==> src/rtl/mips_defs.sv <==
// Shared definitions for the MEM stage: opcodes, exception codes, FSM states
// and small decode helpers.
package mips_defs;

  localparam logic [5:0] LB  = 6'h20;
  localparam logic [5:0] LH  = 6'h21;
  localparam logic [5:0] LW  = 6'h23;
  localparam logic [5:0] LBU = 6'h24;
  localparam logic [5:0] LHU = 6'h25;
  localparam logic [5:0] SB  = 6'h28;
  localparam logic [5:0] SH  = 6'h29;
  localparam logic [5:0] SW  = 6'h2B;

  localparam logic [4:0] EXC_NONE = 5'd0;
  localparam logic [4:0] EXC_ADEL = 5'd4;
  localparam logic [4:0] EXC_ADES = 5'd5;

  localparam logic [31:0] NOP = 32'h0000_0000;

  typedef enum logic {IDLE, BUSY} state_e;

  function automatic logic is_load(input logic [5:0] op);
    return (op == LB) || (op == LH) || (op == LW) || (op == LBU) || (op == LHU);
  endfunction

  function automatic logic is_store(input logic [5:0] op);
    return (op == SB) || (op == SH) || (op == SW);
  endfunction

  // Alignment fault for a given access opcode and low address bits.
  function automatic logic is_misaligned(input logic [5:0] op, input logic [1:0] lo);
    logic r;
    r = 1'b0;
    if ((op == LW) || (op == SW)) r = (lo != 2'b00);
    else if ((op == LH) || (op == LHU) || (op == SH)) r = lo[0];
    return r;
  endfunction

endpackage

==> src/rtl/dm_ext.sv <==
// Load data extender: picks the addressed byte/half out of a little-endian
// bus word and sign/zero-extends it according to the load opcode.
// Ports:
//   addr_lo : byte offset within the word
//   funct   : load opcode (non-load opcodes give 0)
//   rdata   : raw bus read word
//   result  : extended load result
module dm_ext
  import mips_defs::*;
(
  input  logic [1:0]  addr_lo,
  input  logic [5:0]  funct,
  input  logic [31:0] rdata,
  output logic [31:0] result
);

  logic [7:0]  byte_sel;
  logic [15:0] half_sel;

  always_comb begin
    byte_sel = rdata[7:0];
    case (addr_lo)
      2'd0:    byte_sel = rdata[7:0];
      2'd1:    byte_sel = rdata[15:8];
      2'd2:    byte_sel = rdata[23:16];
      default: byte_sel = rdata[31:24];
    endcase
    half_sel = addr_lo[1] ? rdata[31:16] : rdata[15:0];

    result = 32'h0;
    case (funct)
      LB:      result = {{24{byte_sel[7]}}, byte_sel};
      LBU:     result = {24'h0, byte_sel};
      LH:      result = {{16{half_sel[15]}}, half_sel};
      LHU:     result = {16'h0, half_sel};
      LW:      result = rdata;
      default: result = 32'h0;
    endcase
  end

endmodule

==> src/rtl/mem_access_stage.sv <==
// MEM stage: decodes loads/stores, checks address faults, runs a req/ack
// data-bus handshake with variable latency (stalling the pipe meanwhile),
// extends load data and holds the MEM/WB pipeline register.
// Ports:
//   clk, reset            : clock, async active-low reset
//   *_MEM inputs          : instruction, address/ALU result, store data, PC+8, CP0 data
//   flush_MEM             : kill the MEM instruction
//   mem_req..mem_wdata    : bus request side
//   mem_rdata, mem_ack    : bus response side
//   stall_MEM             : freeze IF..MEM
//   exc_MEM, exc_code_MEM : address exception (combinational)
//   *_WB outputs          : MEM/WB register
module mem_access_stage
  import mips_defs::*;
#(
  parameter logic [31:0] DM_BASE  = 32'h0000_0000,
  parameter logic [31:0] DM_LIMIT = 32'h0000_2FFF
) (
  input  logic        clk,
  input  logic        reset,
  input  logic [31:0] Instr_MEM,
  input  logic [31:0] ALUout_MEM,
  input  logic [31:0] WD_MEM,
  input  logic [31:0] PC8_MEM,
  input  logic [31:0] CP0_RD_MEM,
  input  logic        flush_MEM,
  output logic        mem_req,
  output logic        mem_we,
  output logic [31:0] mem_addr,
  output logic [3:0]  mem_be,
  output logic [31:0] mem_wdata,
  input  logic [31:0] mem_rdata,
  input  logic        mem_ack,
  output logic        stall_MEM,
  output logic        exc_MEM,
  output logic [4:0]  exc_code_MEM,
  output logic [31:0] Instr_WB,
  output logic [31:0] ALUout_WB,
  output logic [31:0] DM_RD_WB,
  output logic [31:0] PC8_WB,
  output logic [31:0] CP0_RD_WB
);

  logic [5:0] op;
  logic       ld, st, acc, out_of_range, exc_raw, go;
  logic [3:0] live_be;
  logic [31:0] live_wdata;

  state_e      state_q, state_d;
  logic        flush_pend_q, flush_pend_d;
  logic        latch;
  logic [31:0] addr_q, wdata_q;
  logic        we_q;
  logic [3:0]  be_q;
  logic [5:0]  funct_q;
  logic [1:0]  lo_q;

  logic [5:0]  ext_funct;
  logic [1:0]  ext_lo;
  logic [31:0] ext_data;
  logic        bubble;

  assign op = Instr_MEM[31:26];

  always_comb begin
    ld  = is_load(op);
    st  = is_store(op);
    acc = ld | st;
    // Offset compare keeps the range check free of constant comparisons.
    out_of_range = (ALUout_MEM - DM_BASE) > (DM_LIMIT - DM_BASE);
    exc_raw      = acc & (is_misaligned(op, ALUout_MEM[1:0]) | out_of_range);
    exc_MEM      = exc_raw & ~flush_MEM;
    exc_code_MEM = exc_MEM ? (ld ? EXC_ADEL : EXC_ADES) : EXC_NONE;
    // Reset term makes mem_req drop as soon as reset asserts.
    go = acc & ~exc_raw & ~flush_MEM & reset;
  end

  always_comb begin
    live_be    = 4'b0000;
    live_wdata = 32'h0;
    case (op)
      SW: begin
        live_be    = 4'b1111;
        live_wdata = WD_MEM;
      end
      SH: begin
        live_be    = ALUout_MEM[1] ? 4'b1100 : 4'b0011;
        live_wdata = {2{WD_MEM[15:0]}};
      end
      SB: begin
        live_be    = 4'b0001 << ALUout_MEM[1:0];
        live_wdata = {4{WD_MEM[7:0]}};
      end
      default: begin
        if (ld) live_be = 4'b1111;
      end
    endcase
  end

  always_comb begin
    state_d      = state_q;
    flush_pend_d = 1'b0;
    mem_req      = 1'b0;
    mem_we       = 1'b0;
    mem_be       = 4'b0000;
    mem_addr     = {ALUout_MEM[31:2], 2'b00};
    mem_wdata    = 32'h0;
    stall_MEM    = 1'b0;
    latch        = 1'b0;
    unique case (state_q)
      IDLE: begin
        if (go) begin
          mem_req   = 1'b1;
          mem_we    = st;
          mem_be    = live_be;
          mem_wdata = live_wdata;
          latch     = 1'b1;
          stall_MEM = ~mem_ack;
          if (!mem_ack) state_d = BUSY;
        end
      end
      BUSY: begin
        mem_req      = 1'b1;
        mem_addr     = addr_q;
        mem_we       = we_q;
        mem_be       = be_q;
        mem_wdata    = wdata_q;
        stall_MEM    = ~mem_ack;
        flush_pend_d = flush_pend_q | flush_MEM;
        if (mem_ack) begin
          state_d      = IDLE;
          flush_pend_d = 1'b0;
        end
      end
      default: state_d = IDLE;
    endcase
  end

  always_ff @(posedge clk or negedge reset) begin
    if (!reset) begin
      state_q      <= IDLE;
      flush_pend_q <= 1'b0;
      addr_q       <= 32'h0;
      wdata_q      <= 32'h0;
      we_q         <= 1'b0;
      be_q         <= 4'b0000;
      funct_q      <= 6'h0;
      lo_q         <= 2'b00;
    end else begin
      state_q      <= state_d;
      flush_pend_q <= flush_pend_d;
      if (latch) begin
        addr_q  <= {ALUout_MEM[31:2], 2'b00};
        wdata_q <= live_wdata;
        we_q    <= st;
        be_q    <= live_be;
        funct_q <= op;
        lo_q    <= ALUout_MEM[1:0];
      end
    end
  end

  // A zero-wait access completes before the hold registers are written, so
  // the extender uses live decode in IDLE and held decode in BUSY.
  assign ext_funct = (state_q == BUSY) ? funct_q : op;
  assign ext_lo    = (state_q == BUSY) ? lo_q : ALUout_MEM[1:0];

  dm_ext u_dm_ext (
    .addr_lo (ext_lo),
    .funct   (ext_funct),
    .rdata   (mem_rdata),
    .result  (ext_data)
  );

  assign bubble = flush_MEM | exc_MEM | flush_pend_q;

  always_ff @(posedge clk or negedge reset) begin
    if (!reset) begin
      Instr_WB  <= NOP;
      ALUout_WB <= 32'h0;
      DM_RD_WB  <= 32'h0;
      PC8_WB    <= 32'h0;
      CP0_RD_WB <= 32'h0;
    end else if (!stall_MEM) begin
      if (bubble) begin
        Instr_WB  <= NOP;
        ALUout_WB <= 32'h0;
        DM_RD_WB  <= 32'h0;
        PC8_WB    <= 32'h0;
        CP0_RD_WB <= 32'h0;
      end else begin
        Instr_WB  <= Instr_MEM;
        ALUout_WB <= ALUout_MEM;
        DM_RD_WB  <= ext_data;
        PC8_WB    <= PC8_MEM;
        CP0_RD_WB <= CP0_RD_MEM;
      end
    end
  end

endmodule
==> config.mk <==
export PLATFORM = asap7
export DESIGN_NAME = mem_access_stage
export DESIGN_NICKNAME = d
export VERILOG_FILES = /design/src/rtl/mips_defs.sv /design/src/rtl/dm_ext.sv /design/src/rtl/mem_access_stage.sv
export SDC_FILE = /design/constraint.sdc
export NUM_CORES = 1
export LEC_CHECK = 0
export ABC_AREA = 1
export BUFFER_PORTS_ARGS = -buffer_cell BUFx2_ASAP7_75t_R
export CAP_MARGIN = 20
export CORE_MARGIN = 0.75
export CORE_UTILIZATION = 45
export CORNER = TC
export DETAILED_ROUTE_END_ITERATION = 8
export GPL_TIMING_DRIVEN = 0
export HOLD_SLACK_MARGIN = 5.0
export PLACE_DENSITY = 0.74
export SYNTH_ARGS = -nofsm -noshare
export SYNTH_HDL_FRONTEND = slang
export SYNTH_SLANG_ARGS = --single-unit
==> constraint.sdc <==
# times in ps, capacitances in fF
create_clock -name clk -period 400 [get_ports clk]
set_input_delay 80 -clock clk [delete_from_list [all_inputs] [get_ports clk]]
set_output_delay 80 -clock clk [all_outputs]
set_load 0.5 [all_outputs]
== Yosys cells after proc, flatten, opt, wreduce, memory -nomap -nowiden ==
Cells that the tools add are included.

* Input bits: 196
* Output and inout port bits: 237
* Register bits after elaboration: 237

* Shifts and indexed selects: 1
* Bitwise logic cells: 14
* Muxes and demuxes: 35
* Equality and inequality tests: 15
* Order comparisons: 1
* Reductions and logical operators: 11

{| class="wikitable"
|+ Operators by type and width
! kind !! number
|-
| $mux W32 || 7
|-
| $pmux W32 S5 || 1
|-
| $pmux W32 S3 || 1
|-
| $eq A6 B6 Y1 const B || 13
|-
| $pmux W32 S2 || 1
|-
| $gt A32 B14 Y1 const B || 1
|-
| $pmux W8 S3 || 1
|-
| $mux W16 || 1
|-
| $mux W4 || 3
|-
| $pmux W4 S3 || 1
|-
| $mux W1 || 11
|-
| $logic_or A1 B1 Y1 || 9
|-
| $pmux W1 S2 || 4
|-
| $pmux W4 S2 || 1
|-
| $mux W6 || 1
|-
| $and A1 B1 Y1 || 5
|-
| $or A1 B1 Y1 || 5
|-
| $not A1 Y1 || 4
|-
| $shl A1 B2 Y4 const A || 1
|-
| $mux W3 || 1
|-
| $eq A2 B1 Y1 const B || 1
|-
| $eq A2 B2 Y1 const B || 1
|-
| $logic_not A2 Y1 || 1
|-
| $mux W2 || 1
|-
| $reduce_bool A2 Y1 || 1
|}

== Depth between registers and ports, before layout ==
Gate-level depths: netlist (run 1).

* Word-level depth: 13
* Depth in mapped cells: 12

== Cells and area by module ==
Synthesis (run 1) repeated with hierarchy kept, for this count alone.

* Cell total of the unflattened synthesis: 1994
* Area, all modules: 272.107 sq um

{| class="wikitable"
|+ Modules (own cells, without submodules)
! module !! instances !! area each (sq um) !! cells an instance
|-
| mem_access_stage || 1 || 249.960 || 1776
|-
| dm_ext || 1 || 22.147 || 218
|}

== Least setup slack after synthesis (run 1) ==
Ideal clock, no wire load.

* Kind: input-to-output
* Start point: input ALUout_MEM[1]
* End point: output mem_wdata[21]
* Arrival: 319.0 ps
* Slack: 1.0 ps
* Required time: 320.0 ps
* Stages on the path: 11
* Path buffers: 3
* Cell sequence: BUFx3 > INVx2 > NAND2x1 > AND2x2 > AOI21x1 > NAND2x1 > NOR3x1 > BUFx2 > BUFx3 > NAND2x1 > OAI21x1

* Word-level cells in the longest chain between the ends: 10
* Elaborated cells on any way between the ends: 11
* Those cells by class: 1 x order compare; 3 x mux; 6 x bitwise; 1 x reduce/logical

{| class="wikitable"
|+ Ends and longest elaborated chain
! item !! line !! source
|-
| start: declaration || mem_access_stage.sv:22 || <nowiki>input logic [31:0] ALUout_MEM,</nowiki>
|-
| parallel branches: the longest is 2 deep, another holds $gt A32 B14 Y1 || -- ||
|-
| $or A1 B1 Y1 (*) || mem_access_stage.sv:71 || <nowiki>exc_raw = acc & (is_misaligned(op, ALUout_MEM[1:0]) | out_of_range);</nowiki>
|-
| $and A1 B1 Y1 (*) || mem_access_stage.sv:71 ||
|-
| $not A1 Y1 (*) || mem_access_stage.sv:75 || <nowiki>go = acc & ~exc_raw & ~flush_MEM & reset;</nowiki>
|-
| $and A1 B1 Y1 (*) (3 in a row) || mem_access_stage.sv:75 ||
|-
| $mux W32 (*) || mem_access_stage.sv:112 || <nowiki>if (go) begin</nowiki>
|-
| $pmux W32 S2 (*) || mem_access_stage.sv:110 || <nowiki>unique case (state_q)</nowiki>
|-
| end: declaration || mem_access_stage.sv:31 || <nowiki>output logic [31:0] mem_wdata,</nowiki>
|}

Mark *: on every way between the ends.

== Worst setup path in the final report (run 1) ==
* Start point: input Instr_MEM[27]
* End point: output mem_wdata[13]

* Word-level cells in the longest chain between the ends: 13
* Elaborated cells on any way between the ends: 29
* Those cells by class: 8 x eq/ne; 5 x mux; 7 x bitwise; 9 x reduce/logical

{| class="wikitable"
|+ Ends and longest elaborated chain
! item !! line !! source
|-
| start: declaration || mem_access_stage.sv:21 || <nowiki>input logic [31:0] Instr_MEM,</nowiki>
|-
| $eq A6 B6 Y1, on equally long branches || mips_defs.sv:23, mips_defs.sv:35 ||
|-
| $logic_or A1 B1 Y1, on equally long branches (2 in a row) || mips_defs.sv:35, mips_defs.sv:23 ||
|-
| $mux W1 or $logic_or A1 B1 Y1 (tied branches) || mips_defs.sv:35, mips_defs.sv:23 ||
|-
| $mux W1 or $logic_or A1 B1 Y1 (tied branches) || mips_defs.sv:34, mips_defs.sv:23 ||
|-
| $or A1 B1 Y1, on equally long branches || mem_access_stage.sv:71, mem_access_stage.sv:68 ||
|-
| $and A1 B1 Y1 || mem_access_stage.sv:71 ||
|-
| $not A1 Y1 || mem_access_stage.sv:75 ||
|-
| $and A1 B1 Y1 (3 in a row) || mem_access_stage.sv:75 ||
|-
| $mux W32 (*) || mem_access_stage.sv:112 ||
|-
| $pmux W32 S2 (*) || mem_access_stage.sv:110 ||
|}

Every way passes the cells marked *; elsewhere a longest branch is shown, timed or not.

==> run metrics, run 1 <==
hpwl dp 3940 um; critical path peak fanout 7; worst hold-check path type input pin to flip-flop; final hold viol count 0; hold slack 11.6 ps; share of post-route cells with drive strength above 1 0.360; Ant. Diodes 0; DIE AREA 501 um^2; critical path endpoint category primary output; startpoint types input pin; maxcap violations 0; CTS tree built; RSZ-0062 raised after global routing true; Syn Area/Cell 0.132 um^2; Via density 6.32; Die Ht 22.4 um; share of the synthesized area in the top cell type 0.457; nets 2641; Overall Global Routing Usage 0.127; fin crit period 410 ps; detailed-router iteration count before antenna repair 4; WL/cell 2.08 um; residual DRC count 0; IO Count 433; Rows 77; status complete, but fails checks; clock latency on the worst-skew pair 103 ps; Reg clk slew, reported paths 16 ps; dpl cell area 243 um^2; violated checks setup timing; Distinct cells, synth 32; vias in the first global route 15.5k; Final Total Pwr 1.40 mW; pwr/cell area 5090 nW/um^2; Critical Path RT 320 ps; Iter 0 DRT Violations 289; first-pass GRT wire length 8280 um; total vias in the final route 16.5k; sequential-to-total area share from yosys stat 0.457; GRT overflow 0; top post-synthesis cells by count 338 x INVx1, 260 x OAI21x1, 246 x NAND2x1; chip width 22.4 um; port buffer count 426; most area-hungry cell type in the Yosys netlist DFFASRHQNx1; fmax 2440 MHz; Worst VDD drop 2.31 mV; leading register cell type out of synthesis DFFASRHQNx1; fraction of registers with async set/reset 1.00; clk root buf BUFx4; H-Tree Depth 1; largest net degree at the start of global routing 100; Crit Path Class input pin to primary output; CTS Sinks 237; Max Slew Vio Count 0; count leader, synth INVx1; Post-Route WL 5450 um; Core Area 433 um^2; ranking of synthesized cells by area DFFASRHQNx1 46%, OAI21x1 15%, NAND2x1 11%; dpl cells 2315; starting density of the core 0.453; worst slew pin tran 159 ps; Rel. slew slack 0.502; Synth Cell Area 196 um^2; Place WS -108 ps; Syn Inst Count 1493; Final ANT Viol Nets 0; Max Clock Skew 7.19 ps; Seq cells post-synth 237; post-route cell area 276 um^2; CTS Buf Count 29; final worst slack -10.0 ps; Clock Path Buffers 3; Ys Warns 1; RePlAce Congestion 0.567; WP data arrival 330 ps; Final Non-Filler Cells 2616; final worst path period share 1.03; Final setup viols 23; LEAKAGE 232 nW; Area Growth Syn to Fin 40.6%
-- metal layers --
layer	up-vias	routed length [um]	track usage
M7	-	0	0
M6	0	0	0
M5	2	225	0.0320
M4	259	698	0.0488
M3	1191	2690	0.262
M2	8879	1840	0.282
M1	6202	-	-
-- flip-flops by register name (all words and copies together) (netlist names) --
signal        cells
lo_q              2
flush_pend_q      1
state_q           1
Instr_WB         32
CP0_RD_WB        32
PC8_WB           32
DM_RD_WB         32
we_q              1
ALUout_WB        32
addr_q           30
funct_q           6
be_q              4
wdata_q          32
-- cell type report --
cell class / instances / area, um^2
Fill cell: 2199 / 157
Sequential cell: 237 / 89.8
Multi-Input combinational cell: 830 / 85.8
Timing Repair Buffer: 683 / 55.1
Inverter: 346 / 15.6
Tie cell: 242 / 10.6
Clock buffer: 46 / 7.44
Buffer: 75 / 7.06
Tap cell: 154 / 4.49
Clock inverter: 2 / 0.146
Timing Repair inverter: 1 / 0.0583
-- cells by family after synthesis --
| logic type | Yosys count | synth area share |
|---|---|---|
| and+or+nand+nor | 453 | 0.215 |
| buffers and inverters | 424 | 0.111 |
| AOI/OAI and AO/OA | 377 | 0.216 |
| DFF | 237 | 0.457 |
| other | 2 | 0.000445 |
-- cell usage in the layout (no fill, tap or decap), drive strengths merged, types with 3 or more instances in the layout --
cell type,count
NOR2,115
TIEHI,237
AND2,30
BUF,804
AOI22,3
NAND3,5
TIELO,5
OR3,4
INV,349
AOI21,12
OA21,11
AO22,12
NOR3,22
NAND2,248
AO21,65
AND3,28
OAI21,260
AO32,8
OAI22,5
DFFASRHQN,237
-- stage by stage --
stage,setup TNS [ps],utilization
floorplan,0,-
global placement,-145655,0.560
detailed placement,-9835,0.562
CTS,-34.4,0.626
global route,-600,0.637
finish,-169,0.637
-- where the power goes --
part	switching, mW	internal [mW]	total [mW]
combinational	0.151	0.124	0.275
clock	0.252	0.354	0.606
sequential	0.00667	0.518	0.525
total	0.409	0.995	1.40
-- critical path, stage by stage --
cell and delay [ps]:
BUFx6f 17, INVx3 9, AND3x1 28, INVx1 12
NOR2x1 14, NOR2x1 15, NAND2x1 23, NOR3x2 22
BUFx6f 29, BUFx12f 24, OAI21x1 12, OAI21x1 16
BUFx3 20
-- path summary, 6_finish.rpt --
path | start | endpoint | slack, ps | depth (start not counted)
min reg2reg | funct_q[3] | funct_q[3] | 56 | 1
min in group asynchronous | reset | wdata_q[7] | 12 | 3
max | Instr_MEM[27] | mem_wdata[13] | -10 | 13
max reg2reg | state_q | DM_RD_WB[21] | 20 | 10
max in group asynchronous | reset | CP0_RD_WB[16] | 281 | 3
min | Instr_MEM[18] | Instr_WB[18] | 12 | 4
-- timing repair --
| action | 4_1_cts | 5_1_grt |
|---|---|---|
| cloned | 7 | 0 |
| hold buffers | 137 | 39 |
| endpoints found under the hold margin | 251 | 39 |
| setup buffers | 57 | 16 |
| setup endpoints to repair | 68 | 76 |
| pin swaps | 35 | 8 |
| gates resized for setup | 135 | 19 |
Power figures use the tool's default switching activity.
==> inputs of run 2 (changes only) <==
--- a/config.mk
+++ b/config.mk
@@ -14,7 +14,9 @@
 export DETAILED_ROUTE_END_ITERATION = 8
 export GPL_TIMING_DRIVEN = 0
 export HOLD_SLACK_MARGIN = 5.0
+export MAX_ROUTING_LAYER = M5
 export PLACE_DENSITY = 0.74
 export SYNTH_ARGS = -nofsm -noshare
 export SYNTH_HDL_FRONTEND = slang
 export SYNTH_SLANG_ARGS = --single-unit
+export TNS_END_PERCENT = 30
==> run metrics, run 2 (synthesized netlist as in run 1, its figures left out) <==
status complete, but fails checks; violated checks setup timing; port buffer count 426 (unchanged); WP data arrival 329 ps (about the same); final worst path period share 1.02 (-0.00229); final hold viol count 0 (unchanged); critical path endpoint category primary output; starting density of the core 0.453 (unchanged); DIE AREA 501 um^2 (unchanged); worst slew pin tran 157 ps (-2.08 ps); Clock Path Buffers 3 (unchanged); most frequent cells in the layout 617 x BUFx2, 334 x INVx1, 260 x OAI21x1; Post-Route WL 5430 um (-0.39%); CTS Buf Count 29 (unchanged); hold-critical path depth 4 (unchanged); LEAKAGE 231 nW (-0.49%); fin crit period 409 ps (-0.914 ps); R2R Path End DM_RD_WB[21]; IO Count 433 (unchanged); Ant. Diodes 0 (unchanged); Worst VDD drop 2.32 mV (+0.37%); first-pass GRT wire length 8270 um (-0.12%); Overall Global Routing Usage 0.166 (+0.0384); Hold Crit Start Instr_MEM[18]; worst hold-check path type input pin to flip-flop; clk root buf BUFx4; WL/cell 2.08 um (-0.31%); Iter 0 DRT Violations 267 (-7.6%); H-Tree Depth 1 (unchanged); Rel. slew slack 0.508 (+0.00650); Final setup viols 23 (unchanged); maxcap violations 0 (unchanged); setup TNS -145 ps (+24.0 ps); Crit Path Class input pin to primary output; Area Growth Syn to Fin 40.5% (about the same); worst r2r path cells 12 (+2); GRT overflow 0 (unchanged); fmax 2440 MHz (+0.22%); Die Ht 22.4 um (unchanged); detailed-router iteration count before antenna repair 4 (unchanged); critical path peak fanout 7 (unchanged); vias in the first global route 15.5k (-0.39%); RR Startpoint state_q; RSZ-0062 raised after global routing true; Via density 6.29 (-0.55%); Max Slew Vio Count 0 (unchanged); clock latency on the worst-skew pair 103 ps (about the same); RePlAce Congestion 0.597 (+5.3%); share of post-route cells with drive strength above 1 0.360 (about the same); largest net degree at the start of global routing 100 (unchanged); pwr/cell area 5090 nW/um^2 (+0.13%); residual DRC count 0 (unchanged); nets 2639 (-0.076%); Rows 77 (unchanged); CTS Sinks 237 (unchanged); final core utilization 0.637 (about the same); Critical Path RT 320 ps (about the same); startpoint types input pin; Max Clock Skew 7.10 ps (-0.0970 ps); Reg clk slew, reported paths 16 ps (about the same); final worst slack -9.09 ps (+0.914 ps); chip width 22.4 um (unchanged); hpwl dp 3940 um (unchanged); Hold Path Sink Instr_WB[18]; commonest non-fill, non-tap cell in the layout BUFx2; Final ANT Viol Nets 0 (unchanged); Core Area 433 um^2 (unchanged); R2R Setup Slk 13 ps (-7 ps); total vias in the final route 16.4k (-0.63%); CTS tree built
-- run 2: metal layers --
layer	wire, um	up-vias	GRT usage
M1	-	6197	-
M3	2670	1163	0.262
M7	0	-	-
M5	225	0	0.0323
M2	1860	8816	0.284
M4	678	253	0.0458
M6	0	0	-
-- run 2: worst max-delay path: stages --
cell and delay, ps:
BUFx6f 17, INVx3 9, AND3x1 28, INVx1 12
NOR2x1 14, NOR2x1 15, NAND2x1 23, NOR3x2 22
BUFx6f 29, BUFx12f 24, OAI21x1 12, OAI21x1 16
BUFx3 20
-- run 2: what timing repair did --
action,CTS,global route
hold buffers,137,49
cloned,7,0
pin swaps,33,4
setup buffers,50,11
endpoints found under the setup margin,68,70
resized for setup,135,21
endpoints found under the hold margin,251,50
-- run 2: how the worst max path moves through the flow --
stage | from | to
5_1_grt | state_q | mem_wdata[10]
3_5_place_dp | reset | mem_wdata[0]
6_report | Instr_MEM[27] | mem_wdata[13]
3_3_place_gp | reset | mem_wdata[0]
4_1_cts | state_q | mem_wdata[24]
2_1_floorplan | ALUout_MEM[1] | mem_wdata[21]
-- run 2: per-stage QoR --
step,std cells,instance area [um^2],power [mW],hold slack (ps),setup slack (ps)
after floorplan,1733,207,0.658,54.5,1.04
after detailed placement,2315,243,0.763,56.9,-108
after global placement,2313,242,0.761,56.7,-507
after global routing,2614,276,1.45,4.28,-18.6
final,2614,276,1.41,11.3,-9.09
after CTS,2554,271,1.40,5.08,-5.35
-- run 2: layout make-up --
class,instances,area [um^2]
Tie cell,242,10.6
Timing Repair Buffer,681,54.9
Clock buffer,46,7.44
Tap cell,154,4.49
Inverter,346,15.6
Multi-Input combinational cell,830,85.9
Timing Repair inverter,1,0.0583
Sequential cell,237,89.8
Clock inverter,2,0.146
Buffer,75,7.06
Fill cell,2187,157
-- run 2: power by group --
group | switching (mW) | internal [mW] | leakage (nW) | total (mW)
clock | 0.252 | 0.354 | 10.2 | 0.606
combinational | 0.151 | 0.124 | 181 | 0.276
sequential | 0.00663 | 0.518 | 39.9 | 0.525
total | 0.410 | 0.996 | 231 | 1.41
==> inputs of run 3 (changes only) <==
--- a/config.mk
+++ b/config.mk
@@ -16,6 +16,7 @@
 export HOLD_SLACK_MARGIN = 5.0
 export MAX_ROUTING_LAYER = M5
 export PLACE_DENSITY = 0.74
+export REMOVE_ABC_BUFFERS = 1
 export SYNTH_ARGS = -nofsm -noshare
 export SYNTH_HDL_FRONTEND = slang
 export SYNTH_SLANG_ARGS = --single-unit
==> run metrics, run 3 (synthesized netlist as in run 1, its figures left out) <==
first-pass GRT wire length 8110 um (-1.9%); total vias in the final route 16.7k (+1.4%); Via density 6.34 (+0.85%); CTS Sinks 237 (unchanged); LEAKAGE 257 nW (+11%); Post-Route WL 5420 um (-0.22%); Core Area 433 um^2 (unchanged); WP data arrival 351 ps (+22 ps); Iter 0 DRT Violations 271 (+1.5%); WL M2 1840 um (-1.2%); final hold viol count 0 (unchanged); Area Growth Syn to Fin 45.1%; worst slew pin tran 157 ps (-0.434 ps); Rel. slew slack 0.510 (+0.00136); DIE AREA 501 um^2 (unchanged); residual DRC count 0 (unchanged); RePlAce Congestion 0.599 (+0.40%); final worst slack -31.1 ps (-22.0 ps); detailed-router iteration count before antenna repair 4 (unchanged); clk root buf BUFx4; violated checks setup timing; Critical Path RT 320 ps (about the same); CTS Buf Count 29 (unchanged); Rows 77 (unchanged); GRT overflow 0 (unchanged); H-Tree Depth 1 (unchanged); startpoint types input pin; Reg clk slew, reported paths 15 ps (about the same); commonest non-fill, non-tap cell in the layout BUFx2; WL/cell 2.06 um (-0.71%); Final ANT Viol Nets 0 (unchanged); largest net degree at the start of global routing 91 (-9.0%); pwr/cell area 4910 nW/um^2 (-3.7%); Worst VDD drop 2.76 mV (+19%); post-route cell area 285 um^2 (+3.3%); critical path endpoint category primary output; Final setup viols 77 (+230%); wire length on M3 2580 um (-3.2%); Overall Global Routing Usage 0.160 (-0.00555); Place WS -208 ps (-99.9 ps); Hold Crit Start Instr_MEM[17]; maxcap violations 0 (unchanged); hpwl dp 3600 um (-8.7%); Max Slew Vio Count 0 (unchanged); nets 2651 (+0.45%); share of post-route cells with drive strength above 1 0.372 (+0.0119); worst hold-check path type input pin to flip-flop; CTS tree built; Clock Path Buffers 3 (unchanged); M4 wire length 723 um (+6.6%); RSZ-0062 raised after global routing true; RR Startpoint state_q; dpl cell area 245 um^2 (+0.65%); Critical Path Start Instr_MEM[26]; fin crit period 431 ps (+22.0 ps); multi-input logic area 87.7 um^2 (+2.1%); # fillers 1961 (-10%); final core utilization 0.658 (+0.0209); Reg area 89.8 um^2 (unchanged); final worst path period share 1.08 (+0.0549); IO Count 433 (unchanged); vias in the first global route 15.3k (-1.1%); critical path peak fanout 6 (-1); status complete, but fails checks; fmax 2320 MHz (-5.1%); Max Clock Skew 7.44 ps (+0.343 ps); Crit Path Class input pin to primary output; starting density of the core 0.453 (unchanged); clock latency on the worst-skew pair 103 ps (about the same); Ant. Diodes 0 (unchanged); port buffer count 427 (+0.23%); chip width 22.4 um (unchanged); most frequent cells in the layout 568 x BUFx2, 334 x INVx1, 260 x OAI21x1; Die Ht 22.4 um (unchanged)
-- run 3: cell count changes in the layout (fill, tap and decap cells not counted), sizes merged --
cell / before / now
BUF: 802 / 811
NOR2: 115 / 118
INV: 349 / 350
-- run 3: power breakdown --
group | internal (mW) | switching, mW | leakage (nW)
Combinational | 0.129 | 0.154 | 208
Sequential | 0.518 | 0.00671 | 39.9
Clock | 0.337 | 0.254 | 9.71
Total | 0.984 | 0.414 | 257
-- run 3: metal layers --
layer / up-vias / share of wire / track usage
M1: 6223 / - / -
M2: 8839 / 0.34 / 0.281
M3: 1314 / 0.48 / 0.243
M4: 275 / 0.13 / 0.0438
M5: 0 / 0.051 / 0.0381
M6: 0 / 0 / -
M7: - / 0 / -
-- run 3: per-stage QoR --
| stage | hold slack (ps) | TNS [ps] | cells | power, mW |
|---|---|---|---|---|
| global placement | 56.6 | -316899 | 2236 | 0.785 |
| global route | 3.96 | -2260 | 2627 | 1.44 |
| finish | 11.9 | -1187 | 2627 | 1.40 |
| floorplan | 54.5 | -204442 | 1655 | 0.675 |
| detailed placement | 57.5 | -29576 | 2277 | 0.765 |
| CTS | 5.03 | -1313 | 2543 | 1.39 |
-- run 3: layout make-up --
class	count	area share
Clock buffer	47	0.0252
Clock inverter	2	0.000563
Inverter	346	0.0546
Multi-Input combinational cell	833	0.308
Sequential cell	237	0.315
Tap cell	154	0.0158
Tie cell	242	0.0371
Timing Repair Buffer	764	0.243
Timing Repair inverter	2	0.000460
-- run 3: final timing paths --
check                                 to  slack, ps  cells past startpoint
min in group asynchronous  ALUout_WB[14]         20                      3
min reg2reg                   funct_q[5]         57                      1
min                         Instr_WB[17]         12                      4
max reg2reg                 Instr_WB[15]        -20                     14
max in group asynchronous   flush_pend_q        243                      5
max                        mem_wdata[24]        -31                     14
-- run 3: worst max-delay path, stage by stage --
cell and delay (ps):
BUFx2 25, AND2x2 32, NAND2x2 16, INVx4 11, AOI21x1 14, NAND2x1 23
NOR3x2 23, BUFx12f 23, BUFx12f 18, BUFx12f 18, BUFx12f 17, OAI21x1 11
OAI21x1 14, BUFx3 20
-- run 3: repair_timing --
item | 4_1_cts | 5_1_grt
endpoints found under the setup margin | 251 | 121
gates resized for setup | 148 | 47
pin swaps | 41 | 19
cloned | 11 | 2
endpoints found under the hold margin | 214 | 50
setup buffers | 70 | 34
hold buffers | 136 | 50
